<file path="src/rtl/pipeline_hazard_ctrl_pkg.sv">
// ============================================================================
// Module  : pipeline_pkg
// Brief   : Shared types and constants for the pipeline hazard controller.
// Revision: 1.0
// ============================================================================
`default_nettype none

package pipeline_pkg;

    typedef enum logic [1:0] {
        RUN      = 2'd0,
        MEM_WAIT = 2'd1,
        HALT     = 2'd2
    } state_e;

    localparam logic [4:0] REG_ZERO            = 5'd0;
    localparam int         MEM_TIMEOUT_DEFAULT = 16;

endpackage

`default_nettype wire

</file>
<file path="src/rtl/pipeline_hazard_ctrl_if.sv">
// ============================================================================
// Module  : pipeline_hazard_ctrl_if
// Brief   : Pipeline-side hazard inputs and stage-register controls.
//           Performance outputs exist only with HAZARD_PERF_CNT_EN.
// Revision: 1.0
// ============================================================================
`default_nettype none

interface pipeline_hazard_ctrl_if
`ifdef HAZARD_PERF_CNT_EN
    #(parameter int CNT_W = 8)
`endif
;
    logic [4:0] rs_ID;
    logic [4:0] rt_ID;
    logic [4:0] rt_EX;
    logic       MemRead_EX;
    logic       Branch_MEM;
    logic       zeroALU_MEM;
    logic       mem_req_MEM;
    logic       mem_ready;

    logic       PC_write;
    logic       PCSrc;
    logic       IF_ID_write;
    logic       IF_ID_flush;
    logic       ID_EX_flush;
    logic       EX_MEM_write;
    logic       EX_MEM_flush;
    logic       MEM_WB_bubble;
    logic       mem_error;

`ifdef HAZARD_PERF_CNT_EN
    logic [31:0]      stall_cycles;
    logic [15:0]      flush_events;
    logic [CNT_W-1:0] max_wait;
`endif

    modport master (
        output rs_ID, rt_ID, rt_EX, MemRead_EX, Branch_MEM, zeroALU_MEM,
               mem_req_MEM, mem_ready,
        input  PC_write, PCSrc, IF_ID_write, IF_ID_flush, ID_EX_flush,
               EX_MEM_write, EX_MEM_flush, MEM_WB_bubble, mem_error
`ifdef HAZARD_PERF_CNT_EN
        , input stall_cycles, flush_events, max_wait
`endif
    );

    modport slave (
        input  rs_ID, rt_ID, rt_EX, MemRead_EX, Branch_MEM, zeroALU_MEM,
               mem_req_MEM, mem_ready,
        output PC_write, PCSrc, IF_ID_write, IF_ID_flush, ID_EX_flush,
               EX_MEM_write, EX_MEM_flush, MEM_WB_bubble, mem_error
`ifdef HAZARD_PERF_CNT_EN
        , output stall_cycles, flush_events, max_wait
`endif
    );

endinterface

`default_nettype wire

</file>
<file path="src/rtl/pipeline_hazard_ctrl_hazard_detect.sv">
// ============================================================================
// Module  : hazard_detect
// Brief   : Combinational load-use compare between the EX load and ID sources.
// Revision: 1.0
// ============================================================================
`default_nettype none

module hazard_detect
    import pipeline_pkg::*;
(
    input  wire logic       i_mem_read_ex,
    input  wire logic [4:0] i_rt_ex,
    input  wire logic [4:0] i_rs_id,
    input  wire logic [4:0] i_rt_id,
    output logic            o_load_use
);

    // A load into $0 never produces a value, so it cannot cause a hazard.
    assign o_load_use = i_mem_read_ex && (i_rt_ex != REG_ZERO) &&
                        ((i_rt_ex == i_rs_id) || (i_rt_ex == i_rt_id));

endmodule

`default_nettype wire

</file>
<file path="src/rtl/pipeline_hazard_ctrl.sv">
// ============================================================================
// Module  : pipeline_hazard_ctrl
// Brief   : Stall/flush sequencer for the 5-stage pipeline with MEM watchdog.
//           Optional counters enabled by HAZARD_PERF_CNT_EN.
// Revision: 1.0
// ============================================================================
`default_nettype none

module pipeline_hazard_ctrl
    import pipeline_pkg::*;
#(
    parameter int MEM_TIMEOUT = MEM_TIMEOUT_DEFAULT,
    parameter int CNT_W       = 8
) (
    input  wire logic              clk,
    input  wire logic              reset,
    pipeline_hazard_ctrl_if.slave  bus
);

    localparam logic [CNT_W-1:0] C_TIMEOUT = CNT_W'(MEM_TIMEOUT);

    state_e           r_state;
    state_e           w_state_nxt;
    logic [CNT_W-1:0] r_cnt;
    logic [CNT_W-1:0] w_cnt_nxt;
    logic             r_err;
    logic             w_freeze;
    logic             w_load_use;
    logic             w_branch;

    hazard_detect u_hazard_detect (
        .i_mem_read_ex (bus.MemRead_EX),
        .i_rt_ex       (bus.rt_EX),
        .i_rs_id       (bus.rs_ID),
        .i_rt_id       (bus.rt_ID),
        .o_load_use    (w_load_use)
    );

    assign w_branch = bus.Branch_MEM & bus.zeroALU_MEM;

    always_ff @(posedge clk or posedge reset) begin
        if (reset) begin
            r_state <= RUN;
            r_cnt   <= '0;
            r_err   <= 1'b0;
        end else begin
            r_state <= w_state_nxt;
            r_cnt   <= w_cnt_nxt;
            if (w_state_nxt == HALT) begin
                r_err <= 1'b1;
            end
        end
    end

    always_comb begin
        w_state_nxt = r_state;
        w_cnt_nxt   = r_cnt;
        w_freeze    = 1'b0;
        case (r_state)
            RUN: begin
                if (bus.mem_req_MEM && !bus.mem_ready) begin
                    w_freeze    = 1'b1;
                    w_state_nxt = MEM_WAIT;
                    w_cnt_nxt   = CNT_W'(1);
                end
            end
            MEM_WAIT: begin
                // A ready arriving on the timeout cycle still completes the access.
                if (bus.mem_ready) begin
                    w_state_nxt = RUN;
                    w_cnt_nxt   = '0;
                end else if (r_cnt == C_TIMEOUT) begin
                    w_freeze    = 1'b1;
                    w_state_nxt = HALT;
                end else begin
                    w_freeze    = 1'b1;
                    w_cnt_nxt   = r_cnt + CNT_W'(1);
                end
            end
            HALT: begin
                w_state_nxt = HALT;
            end
            default: begin
                w_state_nxt = RUN;
                w_cnt_nxt   = '0;
            end
        endcase
    end

    always_comb begin
        bus.PC_write      = 1'b1;
        bus.PCSrc         = 1'b0;
        bus.IF_ID_write   = 1'b1;
        bus.IF_ID_flush   = 1'b0;
        bus.ID_EX_flush   = 1'b0;
        bus.EX_MEM_write  = 1'b1;
        bus.EX_MEM_flush  = 1'b0;
        bus.MEM_WB_bubble = 1'b0;
        if ((r_state == HALT) || w_freeze) begin
            bus.PC_write      = 1'b0;
            bus.IF_ID_write   = 1'b0;
            bus.EX_MEM_write  = 1'b0;
            bus.MEM_WB_bubble = 1'b1;
        end else if ((r_state == RUN) && w_branch) begin
            bus.PCSrc        = 1'b1;
            bus.IF_ID_flush  = 1'b1;
            bus.ID_EX_flush  = 1'b1;
            bus.EX_MEM_flush = 1'b1;
        end else if (w_load_use) begin
            bus.PC_write    = 1'b0;
            bus.IF_ID_write = 1'b0;
            bus.ID_EX_flush = 1'b1;
        end
    end

    assign bus.mem_error = r_err;

`ifdef HAZARD_PERF_CNT_EN
    logic [31:0]      r_stall_cycles;
    logic [15:0]      r_flush_events;
    logic [CNT_W-1:0] r_max_wait;

    // Freeze and load-use are the only non-halted cycles that hold the PC.
    always_ff @(posedge clk or posedge reset) begin
        if (reset) begin
            r_stall_cycles <= '0;
            r_flush_events <= '0;
            r_max_wait     <= '0;
        end else begin
            if ((r_state != HALT) && !bus.PC_write && (r_stall_cycles != '1)) begin
                r_stall_cycles <= r_stall_cycles + 32'd1;
            end
            if (bus.PCSrc && (r_flush_events != '1)) begin
                r_flush_events <= r_flush_events + 16'd1;
            end
            if ((r_state == MEM_WAIT) && bus.mem_ready && (r_cnt > r_max_wait)) begin
                r_max_wait <= r_cnt;
            end
        end
    end

    assign bus.stall_cycles = r_stall_cycles;
    assign bus.flush_events = r_flush_events;
    assign bus.max_wait     = r_max_wait;
`endif

endmodule

`default_nettype wire

</file>
<file path="src/flat_wrapper.sv">
// flat-port wrapper written by rule: the top's interface ports become plain ports
module pipeline_hazard_ctrl_flat import pipeline_pkg::*;
#(
    parameter int MEM_TIMEOUT = MEM_TIMEOUT_DEFAULT,
    parameter int CNT_W       = 8
)
  (clk, reset, bus_rs_ID, bus_rt_ID, bus_rt_EX, bus_MemRead_EX, bus_Branch_MEM, bus_zeroALU_MEM, bus_mem_req_MEM, bus_mem_ready, bus_PC_write, bus_PCSrc, bus_IF_ID_write, bus_IF_ID_flush, bus_ID_EX_flush, bus_EX_MEM_write, bus_EX_MEM_flush, bus_MEM_WB_bubble, bus_mem_error);
  pipeline_hazard_ctrl_if bus_i ();
  input  wire logic clk;
  input  wire logic reset;
  input wire logic [$bits(bus_i.rs_ID)-1:0] bus_rs_ID;
  input wire logic [$bits(bus_i.rt_ID)-1:0] bus_rt_ID;
  input wire logic [$bits(bus_i.rt_EX)-1:0] bus_rt_EX;
  input wire logic [$bits(bus_i.MemRead_EX)-1:0] bus_MemRead_EX;
  input wire logic [$bits(bus_i.Branch_MEM)-1:0] bus_Branch_MEM;
  input wire logic [$bits(bus_i.zeroALU_MEM)-1:0] bus_zeroALU_MEM;
  input wire logic [$bits(bus_i.mem_req_MEM)-1:0] bus_mem_req_MEM;
  input wire logic [$bits(bus_i.mem_ready)-1:0] bus_mem_ready;
  output wire logic [$bits(bus_i.PC_write)-1:0] bus_PC_write;
  output wire logic [$bits(bus_i.PCSrc)-1:0] bus_PCSrc;
  output wire logic [$bits(bus_i.IF_ID_write)-1:0] bus_IF_ID_write;
  output wire logic [$bits(bus_i.IF_ID_flush)-1:0] bus_IF_ID_flush;
  output wire logic [$bits(bus_i.ID_EX_flush)-1:0] bus_ID_EX_flush;
  output wire logic [$bits(bus_i.EX_MEM_write)-1:0] bus_EX_MEM_write;
  output wire logic [$bits(bus_i.EX_MEM_flush)-1:0] bus_EX_MEM_flush;
  output wire logic [$bits(bus_i.MEM_WB_bubble)-1:0] bus_MEM_WB_bubble;
  output wire logic [$bits(bus_i.mem_error)-1:0] bus_mem_error;
  assign bus_i.rs_ID = bus_rs_ID;
  assign bus_i.rt_ID = bus_rt_ID;
  assign bus_i.rt_EX = bus_rt_EX;
  assign bus_i.MemRead_EX = bus_MemRead_EX;
  assign bus_i.Branch_MEM = bus_Branch_MEM;
  assign bus_i.zeroALU_MEM = bus_zeroALU_MEM;
  assign bus_i.mem_req_MEM = bus_mem_req_MEM;
  assign bus_i.mem_ready = bus_mem_ready;
  assign bus_PC_write = bus_i.PC_write;
  assign bus_PCSrc = bus_i.PCSrc;
  assign bus_IF_ID_write = bus_i.IF_ID_write;
  assign bus_IF_ID_flush = bus_i.IF_ID_flush;
  assign bus_ID_EX_flush = bus_i.ID_EX_flush;
  assign bus_EX_MEM_write = bus_i.EX_MEM_write;
  assign bus_EX_MEM_flush = bus_i.EX_MEM_flush;
  assign bus_MEM_WB_bubble = bus_i.MEM_WB_bubble;
  assign bus_mem_error = bus_i.mem_error;
  pipeline_hazard_ctrl #(.MEM_TIMEOUT(MEM_TIMEOUT), .CNT_W(CNT_W)) u_core (.clk(clk), .reset(reset), .bus(bus_i));
endmodule
</file>
<file path="config.mk">
export PLATFORM = ihp-sg13g2
export DESIGN_NAME = pipeline_hazard_ctrl_flat
export DESIGN_NICKNAME = d
export VERILOG_FILES = /design/src/rtl/pipeline_hazard_ctrl_pkg.sv /design/src/rtl/pipeline_hazard_ctrl_if.sv /design/src/rtl/pipeline_hazard_ctrl_hazard_detect.sv /design/src/rtl/pipeline_hazard_ctrl.sv /design/src/flat_wrapper.sv
export SDC_FILE = /design/constraint.sdc
export NUM_CORES = 1
export LEC_CHECK = 0
export BUFFER_PORTS_ARGS = -buffer_cell sg13g2_buf_2
export CAP_MARGIN = 20
export CORE_AREA = 18 18 81 84
export CTS_BUF_LIST = sg13g2_buf_16
export DETAILED_ROUTE_END_ITERATION = 10
export DIE_AREA = 0 0 99 102
export SLEW_MARGIN = 20
export SYNTH_ARGS = -nofsm -noshare
export SYNTH_HDL_FRONTEND = slang
export SYNTH_SLANG_ARGS = --single-unit
</file>
<file path="constraint.sdc">
create_clock -name clk -period 1.4 [get_ports clk]
set_input_delay 0.14 -clock clk [delete_from_list [all_inputs] [get_ports clk]]
set_output_delay 0.14 -clock clk [all_outputs]
set_load 0.01 [all_outputs]
</file>
=== Word-level counts from Yosys, hierarchy flattened ===
Index checks and enable logic that the tools add are counted.

* Logic and storage cells: 45
* Bits of input ports: 22
* Bits in registers: 11

* Add/sub/neg operators: 1
* Reduce and logical (&&, ||, !) cells: 10
* Equality and inequality tests: 8
* Bitwise logic cells: 2
* Muxes and demuxes: 21

{| class="wikitable"
|+ Operators by type and width
! kind !! count
|-
| 8-bit 2-to-1 mux || 3
|-
| 8-bit one-hot mux with 3 select lines || 1
|-
| 1-bit 2-to-1 mux || 12
|-
| 5-bit == test || 2
|-
| 8-bit by 1-bit adder with 8-bit output, second input constant || 1
|-
| 8-bit by 5-bit == test with 1-bit output, second input constant || 1
|-
| 2-bit 2-to-1 mux || 3
|-
| 2-bit one-hot mux with 3 select lines || 1
|-
| 5-bit nonzero test || 1
|-
| 2-bit == test, second input constant || 2
|-
| 1-bit logical AND || 4
|-
| 3-bit != test, second input constant || 1
|-
| 3-bit AND reduction || 1
|-
| 2-bit by 1-bit == test with 1-bit output, second input constant || 1
|-
| 2-bit logical NOT || 1
|-
| 1-bit logical OR || 2
|-
| 2-bit by 1-bit != test with 1-bit output, second input constant || 1
|-
| 1-bit one-hot mux with 2 select lines || 1
|-
| 1-bit bitwise AND || 1
|-
| 1-bit logical NOT || 1
|-
| 1-bit NOT || 1
|}

=== Depth between registers and ports, before layout ===
Gate-level depths: netlist of the first run.

* Depth in word-level cells: 6
* Gate-level depth with buffers: 6
* Depth with buffers taken out: 5

=== Modules after synthesis ===
Synthesis of the first run repeated with hierarchy kept, for this count alone.

* Cell total of the unflattened synthesis: 87
* Area, all modules: 1306.4 um2

{| class="wikitable"
|+ Modules (own cells, without submodules)
! module !! cells an instance !! area each (um2) !! times used !! seq. area each (um2)
|-
| pipeline_hazard_ctrl || 70 || 1077.8 || 1 || 538.9
|-
| hazard_detect || 17 || 228.6 || 1 || 0.0
|}

=== Worst setup path before layout of the first run ===
No wires, ideal clock.

* Kind: register to register
* Start point: register u_core.r_state[0]
* End point: register u_core.r_cnt[7]
* Setup time: 0.125 ns
* Clock period less this slack: 0.968 ns
* Data required time: 1.275 ns
* Stages on the path, launching flop included: 6
* Path slack: 0.432 ns
* Arrival: 0.842 ns
* Cell sequence: dfrbpq_1 nand2b_1 and3_1 nand4_1 or3_1 a21oi_1

* Longest elaborated chain between the ends: 3
* Elaborated cells on any way between the ends: 8
* Classes of those cells: eq/ne: 4; mux: 1; bitwise: 1; reduce/logical: 2

{| class="wikitable"
|+ Ends and longest elaborated chain
! what !! RTL line !! source
|-
| start, declared || pipeline_hazard_ctrl.sv:22 || <nowiki>state_e r_state;</nowiki>
|-
| start signal, assigned || pipeline_hazard_ctrl.sv:47 || <nowiki>r_state <= w_state_nxt;</nowiki>
|-
| 2-bit by 1-bit == test with 1-bit output, or another cell as far along || pipeline_hazard_ctrl.sv:59 || <nowiki>case (r_state)</nowiki>
|-
| 3-bit != test (no line), or another cell as far along || -- ||
|-
| 3-bit AND reduction (no line) || -- ||
|-
| end signal, assigned || pipeline_hazard_ctrl.sv:48 || <nowiki>r_cnt <= w_cnt_nxt;</nowiki>
|-
| end, declared || pipeline_hazard_ctrl.sv:24 || <nowiki>logic [CNT_W-1:0] r_cnt;</nowiki>
|}

Parallel ways exist; a longest one is shown, timed or not.
A chain may end at the register's enable or synchronous reset.

=== Worst setup path after layout of the first run ===
Ends and elaborated chain as after synthesis.

==> impl_metrics.yaml, run 1 <==
sta:
  worst_slew_pin_slew_ns: 0.354
  setup_viol: 0
  timing.hold.ws_ns: 0.270
  drv_fanout: 0
  fin_setup_tns_ns: 0
  fin_crit_sh: 0.795
  fin_crit_ns: 1.11
  drv_slew: 0
  relSlewSlack: 0.859
  rsz0062_at_grt: "no"
  layout_setup_ws_ns: 0.288
  timing.fmax_mhz: 899
  finalHoldViolations: 0
  fin_skew_ns: 0.00110
detailed_routing:
  drc: 0
  ant_nets: 0
  wl_um: 2800
  first_pass_iters: 4
  wl_metal4_um: 10
  wl_metal2_um: 1320
  viasPerCell: 5.78
  wire_per_inst_um: 23.5
  drt_iter0_drc: 25
  vias: 688
  top_layer: "Metal4"
  metal3_length_um: 1470
synth:
  yosys.area_share.simple: 0.264
  ys_seq_area_frac: 0.408
  netlist_instances: 87
  syn_nets: 109
  synth_comb_area_leader: "simple AND/OR/NAND/NOR gates"
  synth-xor-area-share: 0.154
  synthMuxAreaShare: 0.0412
  synth_area_per_cell_um2: 15.2
  ys_seq_elements: 11
  ys_types: 24
  yosysWarnings: 1
  syn_area_um2: 1320
  synth_compound_area_frac: 0.0824
cts:
  holdBufCountCts: 0
  clock_latency_ns: 0.12
  clock-sinks: 11
  cts_tree: "done"
  cts_setup_buffers: 0
  post_cts_resize_count: 0
  htreeDepth: 1
  cts-buffers-inserted: 3
  cts-root-buf: "buf_16"
  path_clk_slew_ns: 0.02
  clk_path_buf_depth: 2
worst_hold_path:
  min_path_type: "input pin to flop"
critical_path:
  crit_type: "flop to flop"
  critPathLaunchType: "flop"
  worst-path-max-fanout: 6
  worstPathRequired_ns: 1.39
  crit_arrival_ns: 1.10
  setup.worst_path.end_class: "flop"
floorplan:
  die_h_um: 102
  die_w_um: 99
  rows: 17
  die_area_um2: 10100
  core-area_um2: 4010
  initial_utilization: 0.329
  nWellTaps: 0
  design.portCount: 31
global_routing:
  grt_max_degree: 9
  grt_pass1_vias: 737
  overflow: 0
  antenna_found_initial: 0
  grt_usage: 0.0406
  grt_first_pass_wirelength_um: 4500
cells_and_area:
  layout_commonest_cell: "buf_2"
  fin_nets: 142
  insertedDiodeCount: 0
  utilization: 0.429
  area_growth_pct: 30.2
  final_cell_mix: "buf_2, dfrbpq_1, nor2_1, xor2_1, nand3_1"
  drive_above_1_share: 0.311
placement:
  globalplace.congestion: 0.456
  port_buffers: 30
  hpwl_um: 2360
  post-place-ws_ns: 0.320
power_and_ir_drop:
  power.density_nw_per_um2: 516
  power_uw: 888
  p_leak_nw: 153
  max-vdd-ir-drop_v: 0.00678
run:
  cap_violations: 0
run_status:
  status: "completed"
where the power goes:
part | internal [mW] | switching [mW]
Clock | 0.314 | 0.0969
Sequential | 0.418 | 0.00336
Combinational | 0.0315 | 0.0248
registers in the layout, summed over array words and instances, names as in the netlist:
name and count:
u_core.r_state 2, u_core.r_cnt 8, u_core.bus.mem_error 1
final timing paths:
path                                      start                    to  slack (ns)  cells after the start
min in group asynchronous                 reset       u_core.r_cnt[2]        0.30                      2
setup / recovery              u_core.r_state[0]       u_core.r_cnt[7]        0.29                      5
setup reg to reg              u_core.r_state[0]       u_core.r_cnt[7]        0.29                      5
hold reg to reg            u_core.bus.mem_error  u_core.bus.mem_error        0.31                      1
max in group asynchronous                 reset       u_core.r_cnt[4]        0.81                      3
hold / removal                  bus_mem_req_MEM       u_core.r_cnt[1]        0.27                      3
synthesized netlist by cell type:
cell type	n	area, µm²
or4_1	2	29.0
xor2_1	10	145
nor3_1	2	18.1
dfrbpq_1	11	539
nand4_1	1	10.9
nor2_2	1	10.9
a21oi_2	1	14.5
nor2b_1	1	9.07
o21ai_1	6	54.4
nand2_1	3	21.8
nand2b_1	3	27.2
and2_1	1	9.07
buf_1	4	29.0
and3_1	1	12.7
a21o_1	1	12.7
or2_2	1	10.9
inv_1	7	38.1
xnor2_1	4	58.1
nand3_1	9	81.6
nor4_2	1	21.8
nor2_1	10	72.6
or3_1	1	12.7
mux2_1	3	54.4
a21oi_1	3	27.2
critical path, cell delays in order (launching register included):
cell and delay [ns]:
dfrbpq_1 0.23, nand2b_1 0.14, and3_1 0.15, nand4_1 0.21
or3_1 0.18, a21oi_1 0.07
routing by layer:
metal / track usage / vias up
Metal3: 0.0706 / 2
Metal5: 0 / -
Metal1: - / 363
Metal4: 0 / 0
Metal2: 0.0936 / 323
final cells by class:
class / instances / area, µm²
clock buffers: 3 / 136
flip-flops and latches: 11 / 539
clock inverters: 1 / 5.44
inverters: 7 / 38.1
repair buffers: 32 / 287
fillers: 256 / 2290
multi-input cells: 65 / 715
per-stage QoR:
stage	cells	area (µm²)
finish	119	1720
global route	119	1720
CTS	119	1720
detailed placement	115	1580
global placement	115	1580
floorplan	87	1320
logic make-up (layout without fill, tap and decap cells):
group                     Yosys count  count (layout)
muxes                               3               3
DFF                                11              11
buffers and inverters              11              43
xor gates and xnor gates           14              14
AOI/OAI and AO/OA                  11              11
and+or+nand+nor                    37              37
Note: power is estimated with default switching activity, not from simulation.
==> inputs of run 2 (changes only) <==
clock period = 1.1 ns   (was 1.4 ns; I/O delays follow)
==> run 2 against run 1 <==
First-iteration DRC count decreased by 28%; clock power increased by 28%; design area increased by 1.9%; global-route usage about the same; register-to-register slack got worse by 0.23 ns; critical endpoint unchanged; largest cell class unchanged; highest routed layer unchanged.
==> impl_metrics.yaml, run 2 (synthesis results as in run 1) <==
run_status:
  status: "completed"
cts:
  path_clk_slew_ns: 0.02
  clock-sinks: 11
  cts-buffers-inserted: 3
  cts_tree: "done"
  holdBufCountCts: 0
  clk_path_buf_depth: 2
  htreeDepth: 1
  clock_latency_ns: 0.12
  cts-root-buf: "buf_16"
floorplan:
  core-area_um2: 4010
  die_h_um: 102
  die_area_um2: 10100
  rows: 17
  nWellTaps: 0
  initial_utilization: 0.329
  die_w_um: 99
  design.portCount: 31
sta:
  timing.fmax_mhz: 957
  finalHoldViolations: 0
  worst_slew_pin_slew_ns: 0.275
  drv_fanout: 0
  relSlewSlack: 0.890
  setup_viol: 0
  fin_skew_ns: 0.000574
  fin_crit_ns: 1.05
  fin_crit_sh: 0.950
  drv_slew: 0
  timing.hold.ws_ns: 0.241
detailed_routing:
  ant_nets: 0
  drt_iter0_drc: 18
  drc: 0
  first_pass_iters: 4
  wire_per_inst_um: 23.4
  vias: 687
  wl_metal4_um: 2
  wl_um: 2850
  wl_metal2_um: 1360
  metal3_length_um: 1490
  viasPerCell: 5.63
power_and_ir_drop:
  max-vdd-ir-drop_v: 0.00605
  power.density_nw_per_um2: 647
  p_leak_nw: 149
global_routing:
  grt_usage: 0.0404
  grt_max_degree: 9
  grt_pass1_vias: 744
  overflow: 0
  grt_first_pass_wirelength_um: 4490
  antenna_found_initial: 0
critical_path:
  worst-path-max-fanout: 6
  crit_type: "flop to flop"
  worstPathRequired_ns: 1.10
  setup.worst_path.end_class: "flop"
  critPathLaunchType: "flop"
  crit_arrival_ns: 1.04
placement:
  placed_cell_area_um2: 1590
  port_buffers: 30
  hpwl_um: 2380
  globalplace.congestion: 0.455
cells_and_area:
  layout_commonest_cell: "buf_2"
  fin_nets: 145
  design_area_um2: 1750
  insertedDiodeCount: 0
  top_register: "u_core.r_cnt"
  area_growth_pct: 32.7
  final_cell_mix: "buf_2, dfrbpq_1, nor2_1, xor2_1, nand3_1"
  largest_reg_flops: 8
  drive_above_1_share: 0.336
run:
  cap_violations: 0
worst_hold_path:
  min_path_type: "input pin to flop"
==> run 2: layer usage <==
| layer | up-vias | track usage | share of wire |
|---|---|---|---|
| Metal1 | 365 | - | - |
| Metal2 | 320 | 0.0936 | 0.48 |
| Metal3 | 2 | 0.0699 | 0.52 |
| Metal4 | 0 | 0 | 0.00070 |
| Metal5 | - | 0 | 0 |
==> run 2: timing repair <==
item / 4_1_cts / 5_1_grt
resized for setup: 0 / 2
setup buffers: 0 / 1
setup endpoints to repair: 0 / 3
==> run 2: cell type report <==
type / instances / area, µm²
fill: 258 / 2260
multi-input combinational: 65 / 720
clock inverter: 1 / 5.44
sequential: 11 / 539
timing repair buffer: 35 / 312
clock buffer: 3 / 136
inverter: 7 / 39.9
==> run 2: report_power, final <==
part	switching [mW]	internal (mW)
registers	0.00309	0.532
logic	0.0327	0.0411
clock network	0.125	0.399
==> run 2: critical path, cell delays in order, from the launching register on <==
cell,delay [ns]
dfrbpq_1,0.23
nand2b_2,0.13
and3_1,0.14
nand4_1,0.11
buf_2,0.11
or3_1,0.13
a21oi_1,0.07
==> run 2: worst paths after layout <==
path,to,start,cells after the start,slack [ns]
max in group asynchronous,u_core.r_state[0],reset,3,0.64
worst min-delay path,u_core.r_cnt[1],bus_mem_req_MEM,3,0.24
min in group asynchronous,u_core.r_cnt[6],reset,2,0.26
worst max-delay path,u_core.r_cnt[7],u_core.r_state[0],6,0.05
worst min register to register,u_core.bus.mem_error,u_core.bus.mem_error,1,0.32
worst max register to register,u_core.r_cnt[7],u_core.r_state[0],6,0.05
==> run 2: stage by stage <==
step / total power [mW] / worst slack (ns) / setup TNS, ns / util / instances
2_1_floorplan: 0.572 / 0.132 / 0 / - / 87
3_3_place_gp: 0.609 / 0.0894 / 0 / 0.398 / 117
3_5_place_dp: 0.612 / 0.0383 / 0 / 0.398 / 117
4_1_cts: 1.14 / 0.0217 / 0 / 0.433 / 121
5_1_grt: 1.16 / -0.00148 / -0.00148 / 0.437 / 122
6_report: 1.13 / 0.0547 / 0 / 0.437 / 122
==> inputs of run 3 (changes only) <==
--- a/config.mk
+++ b/config.mk
@@ -10,3 +10,3 @@
 export CORE_AREA = 18 18 81 84
-export CTS_BUF_LIST = sg13g2_buf_16
+export CTS_BUF_LIST = sg13g2_buf_8
 export DETAILED_ROUTE_END_ITERATION = 10
==> constraint.sdc (replaced) <==
create_clock -name clk -period 1.1 [get_ports clk]
set_input_delay 0.22 -clock clk [delete_from_list [all_inputs] [get_ports clk]]
set_output_delay 0.22 -clock clk [all_outputs]
set_load 0.01 [all_outputs]
==> run 3 against run 2 <==
The run now ends with negative setup slack unresolved; wire length rose by 7.5%; clock-buffer cell count is the same; first-iteration DRC count increased by 83%; die area is the same; fmax down 7.1%; design area up 12%; combinational power rose by 53%; clock skew hardly changed; critical endpoint is now bus_IF_ID_write.
==> impl_metrics.yaml, run 3 (synthesis results as in run 1) <==
run_status:
  status: "finished, violations left"
  violations: "negative setup slack"
placement:
  hpwl_um: 2360
  dp.cells: 124
  globalplace.congestion: 0.454
  post-place-ws_ns: -0.0683
  port_buffers: 30
cells_and_area:
  largest_reg_flops: 8
  utilization: 0.491
  top_register: "u_core.r_cnt"
  final_cell_mix: "buf_2, xor2_1, dfrbpq_1"
  fin_nets: 153
  seqCellArea_um2: 541
  drive_above_1_share: 0.362
  final_cells: 130
  fillerInstances: 232
  insertedDiodeCount: 0
  multi_input_area_um2: 735
  layout_commonest_cell: "buf_2"
  area_growth_pct: 49.0
global_routing:
  grt_first_pass_wirelength_um: 4650
  grt_pass1_vias: 777
  gr-usage-metal2: 0.0940
  grt_max_degree: 9
  grt_busiest_layer: "Metal2"
  grtUsagemetal3: 0.0740
  grt_usage: 0.0416
  overflow: 0
  antenna_found_initial: 0
  metal4_usage: 0
sta:
  fin_crit_sh: 1.02
  fin_crit_ns: 1.13
  rsz0062_at_grt: "yes"
  setup_viol: 3
  relSlewSlack: 0.878
  timing.hold.ws_ns: 0.318
  fin_skew_ns: 0.000767
  layout_setup_ws_ns: -0.0252
  finalHoldViolations: 0
  timing.fmax_mhz: 889
  drv_fanout: 0
  worst_slew_pin_slew_ns: 0.307
  fin_setup_tns_ns: -0.0669
  drv_slew: 0
cts:
  path_clk_slew_ns: 0.03
  clock-sinks: 11
  cts_tree: "done"
  clk_path_buf_depth: 2
  cts-root-buf: "buf_8"
  clock_latency_ns: 0.13
  cts-buffers-inserted: 3
  htreeDepth: 1
critical_path:
  worst-path-max-fanout: 3
  crit_arrival_ns: 0.91
  setup.worst_path.end_class: "output pin"
  worstPathRequired_ns: 0.88
  critPathLaunchType: "input pin"
  crit_type: "input pin to output pin"
detailed_routing:
  wire_per_inst_um: 23.6
  metal3_length_um: 1550
  ant_nets: 0
  vias: 720
  viasPerCell: 5.54
  wl_um: 3060
  drt_iter0_drc: 33
  first_pass_iters: 4
  wl_metal4_um: 25
  wl_metal2_um: 1490
  drc: 0
power_and_ir_drop:
  p_leak_nw: 144
  max-vdd-ir-drop_v: 0.00496
  power.density_nw_per_um2: 483
floorplan:
  nWellTaps: 0
  initial_utilization: 0.329
  design.portCount: 31
  die_h_um: 102
  die_w_um: 99
  core-area_um2: 4010
  die_area_um2: 10100
  rows: 17
worst_hold_path:
  min_path_type: "flop to flop"
run:
  cap_violations: 0
## run 3: changes by cell type in the layout (fill, tap and decap cells not counted), sizes merged
cell / before / now
buf: 38 / 46
## run 3: layout make-up
cell class | instances | area share
Clock buffer | 3 | 0.0359
Clock inverter | 1 | 0.00276
Inverter | 7 | 0.0203
Multi-Input combinational cell | 65 | 0.373
Sequential cell | 11 | 0.275
Timing Repair Buffer | 43 | 0.293
## run 3: worst paths after layout
| check | startpoint | end | slack [ns] | cells after the start |
|---|---|---|---|---|
| min reg2reg | u_core.bus.mem_error | u_core.bus.mem_error | 0.32 | 1 |
| min | u_core.bus.mem_error | u_core.bus.mem_error | 0.32 | 1 |
| min in group asynchronous | reset | u_core.r_cnt[4] | 0.35 | 2 |
| max | bus_rt_EX[0] | bus_IF_ID_write | -0.03 | 6 |
| max in group asynchronous | reset | u_core.r_cnt[1] | 0.54 | 3 |
| max reg2reg | u_core.r_cnt[1] | u_core.r_cnt[4] | 0.10 | 6 |
## run 3: metrics by stage
stage               cell area, µm²  total power, mW
floorplan                     1320            0.572
global placement              1650            0.611
detailed placement            1650            0.614
CTS                           1880            0.941
global route                  1970            0.976
finish                        1970            0.951
## run 3: layer usage
layer / part of all wire / vias up
Metal4: 0.0082 / 0
Metal1: - / 384
Metal3: 0.51 / 6
Metal2: 0.49 / 330
Metal5: 0 / -
## run 3: repair_timing
action                     CTS  global route
setup endpoints to repair    3             7
setup buffers                1             1
resized for setup           12             8
pin swaps                   15            11
hold buffers                 0             0
## run 3: worst max-delay path, stage by stage
cell and delay, ns:
buf_16 0.06, or4_1 0.20, o21ai_1 0.14, a21oi_2 0.06, o21ai_1 0.11, buf_2 0.12
## run 3: power breakdown
| group | internal [mW] | total, mW | switching, mW |
|---|---|---|---|
| clock network | 0.204 | 0.305 | 0.101 |
| registers | 0.531 | 0.534 | 0.00294 |
| logic | 0.0758 | 0.113 | 0.0368 |
| total | 0.810 | 0.951 | 0.141 |
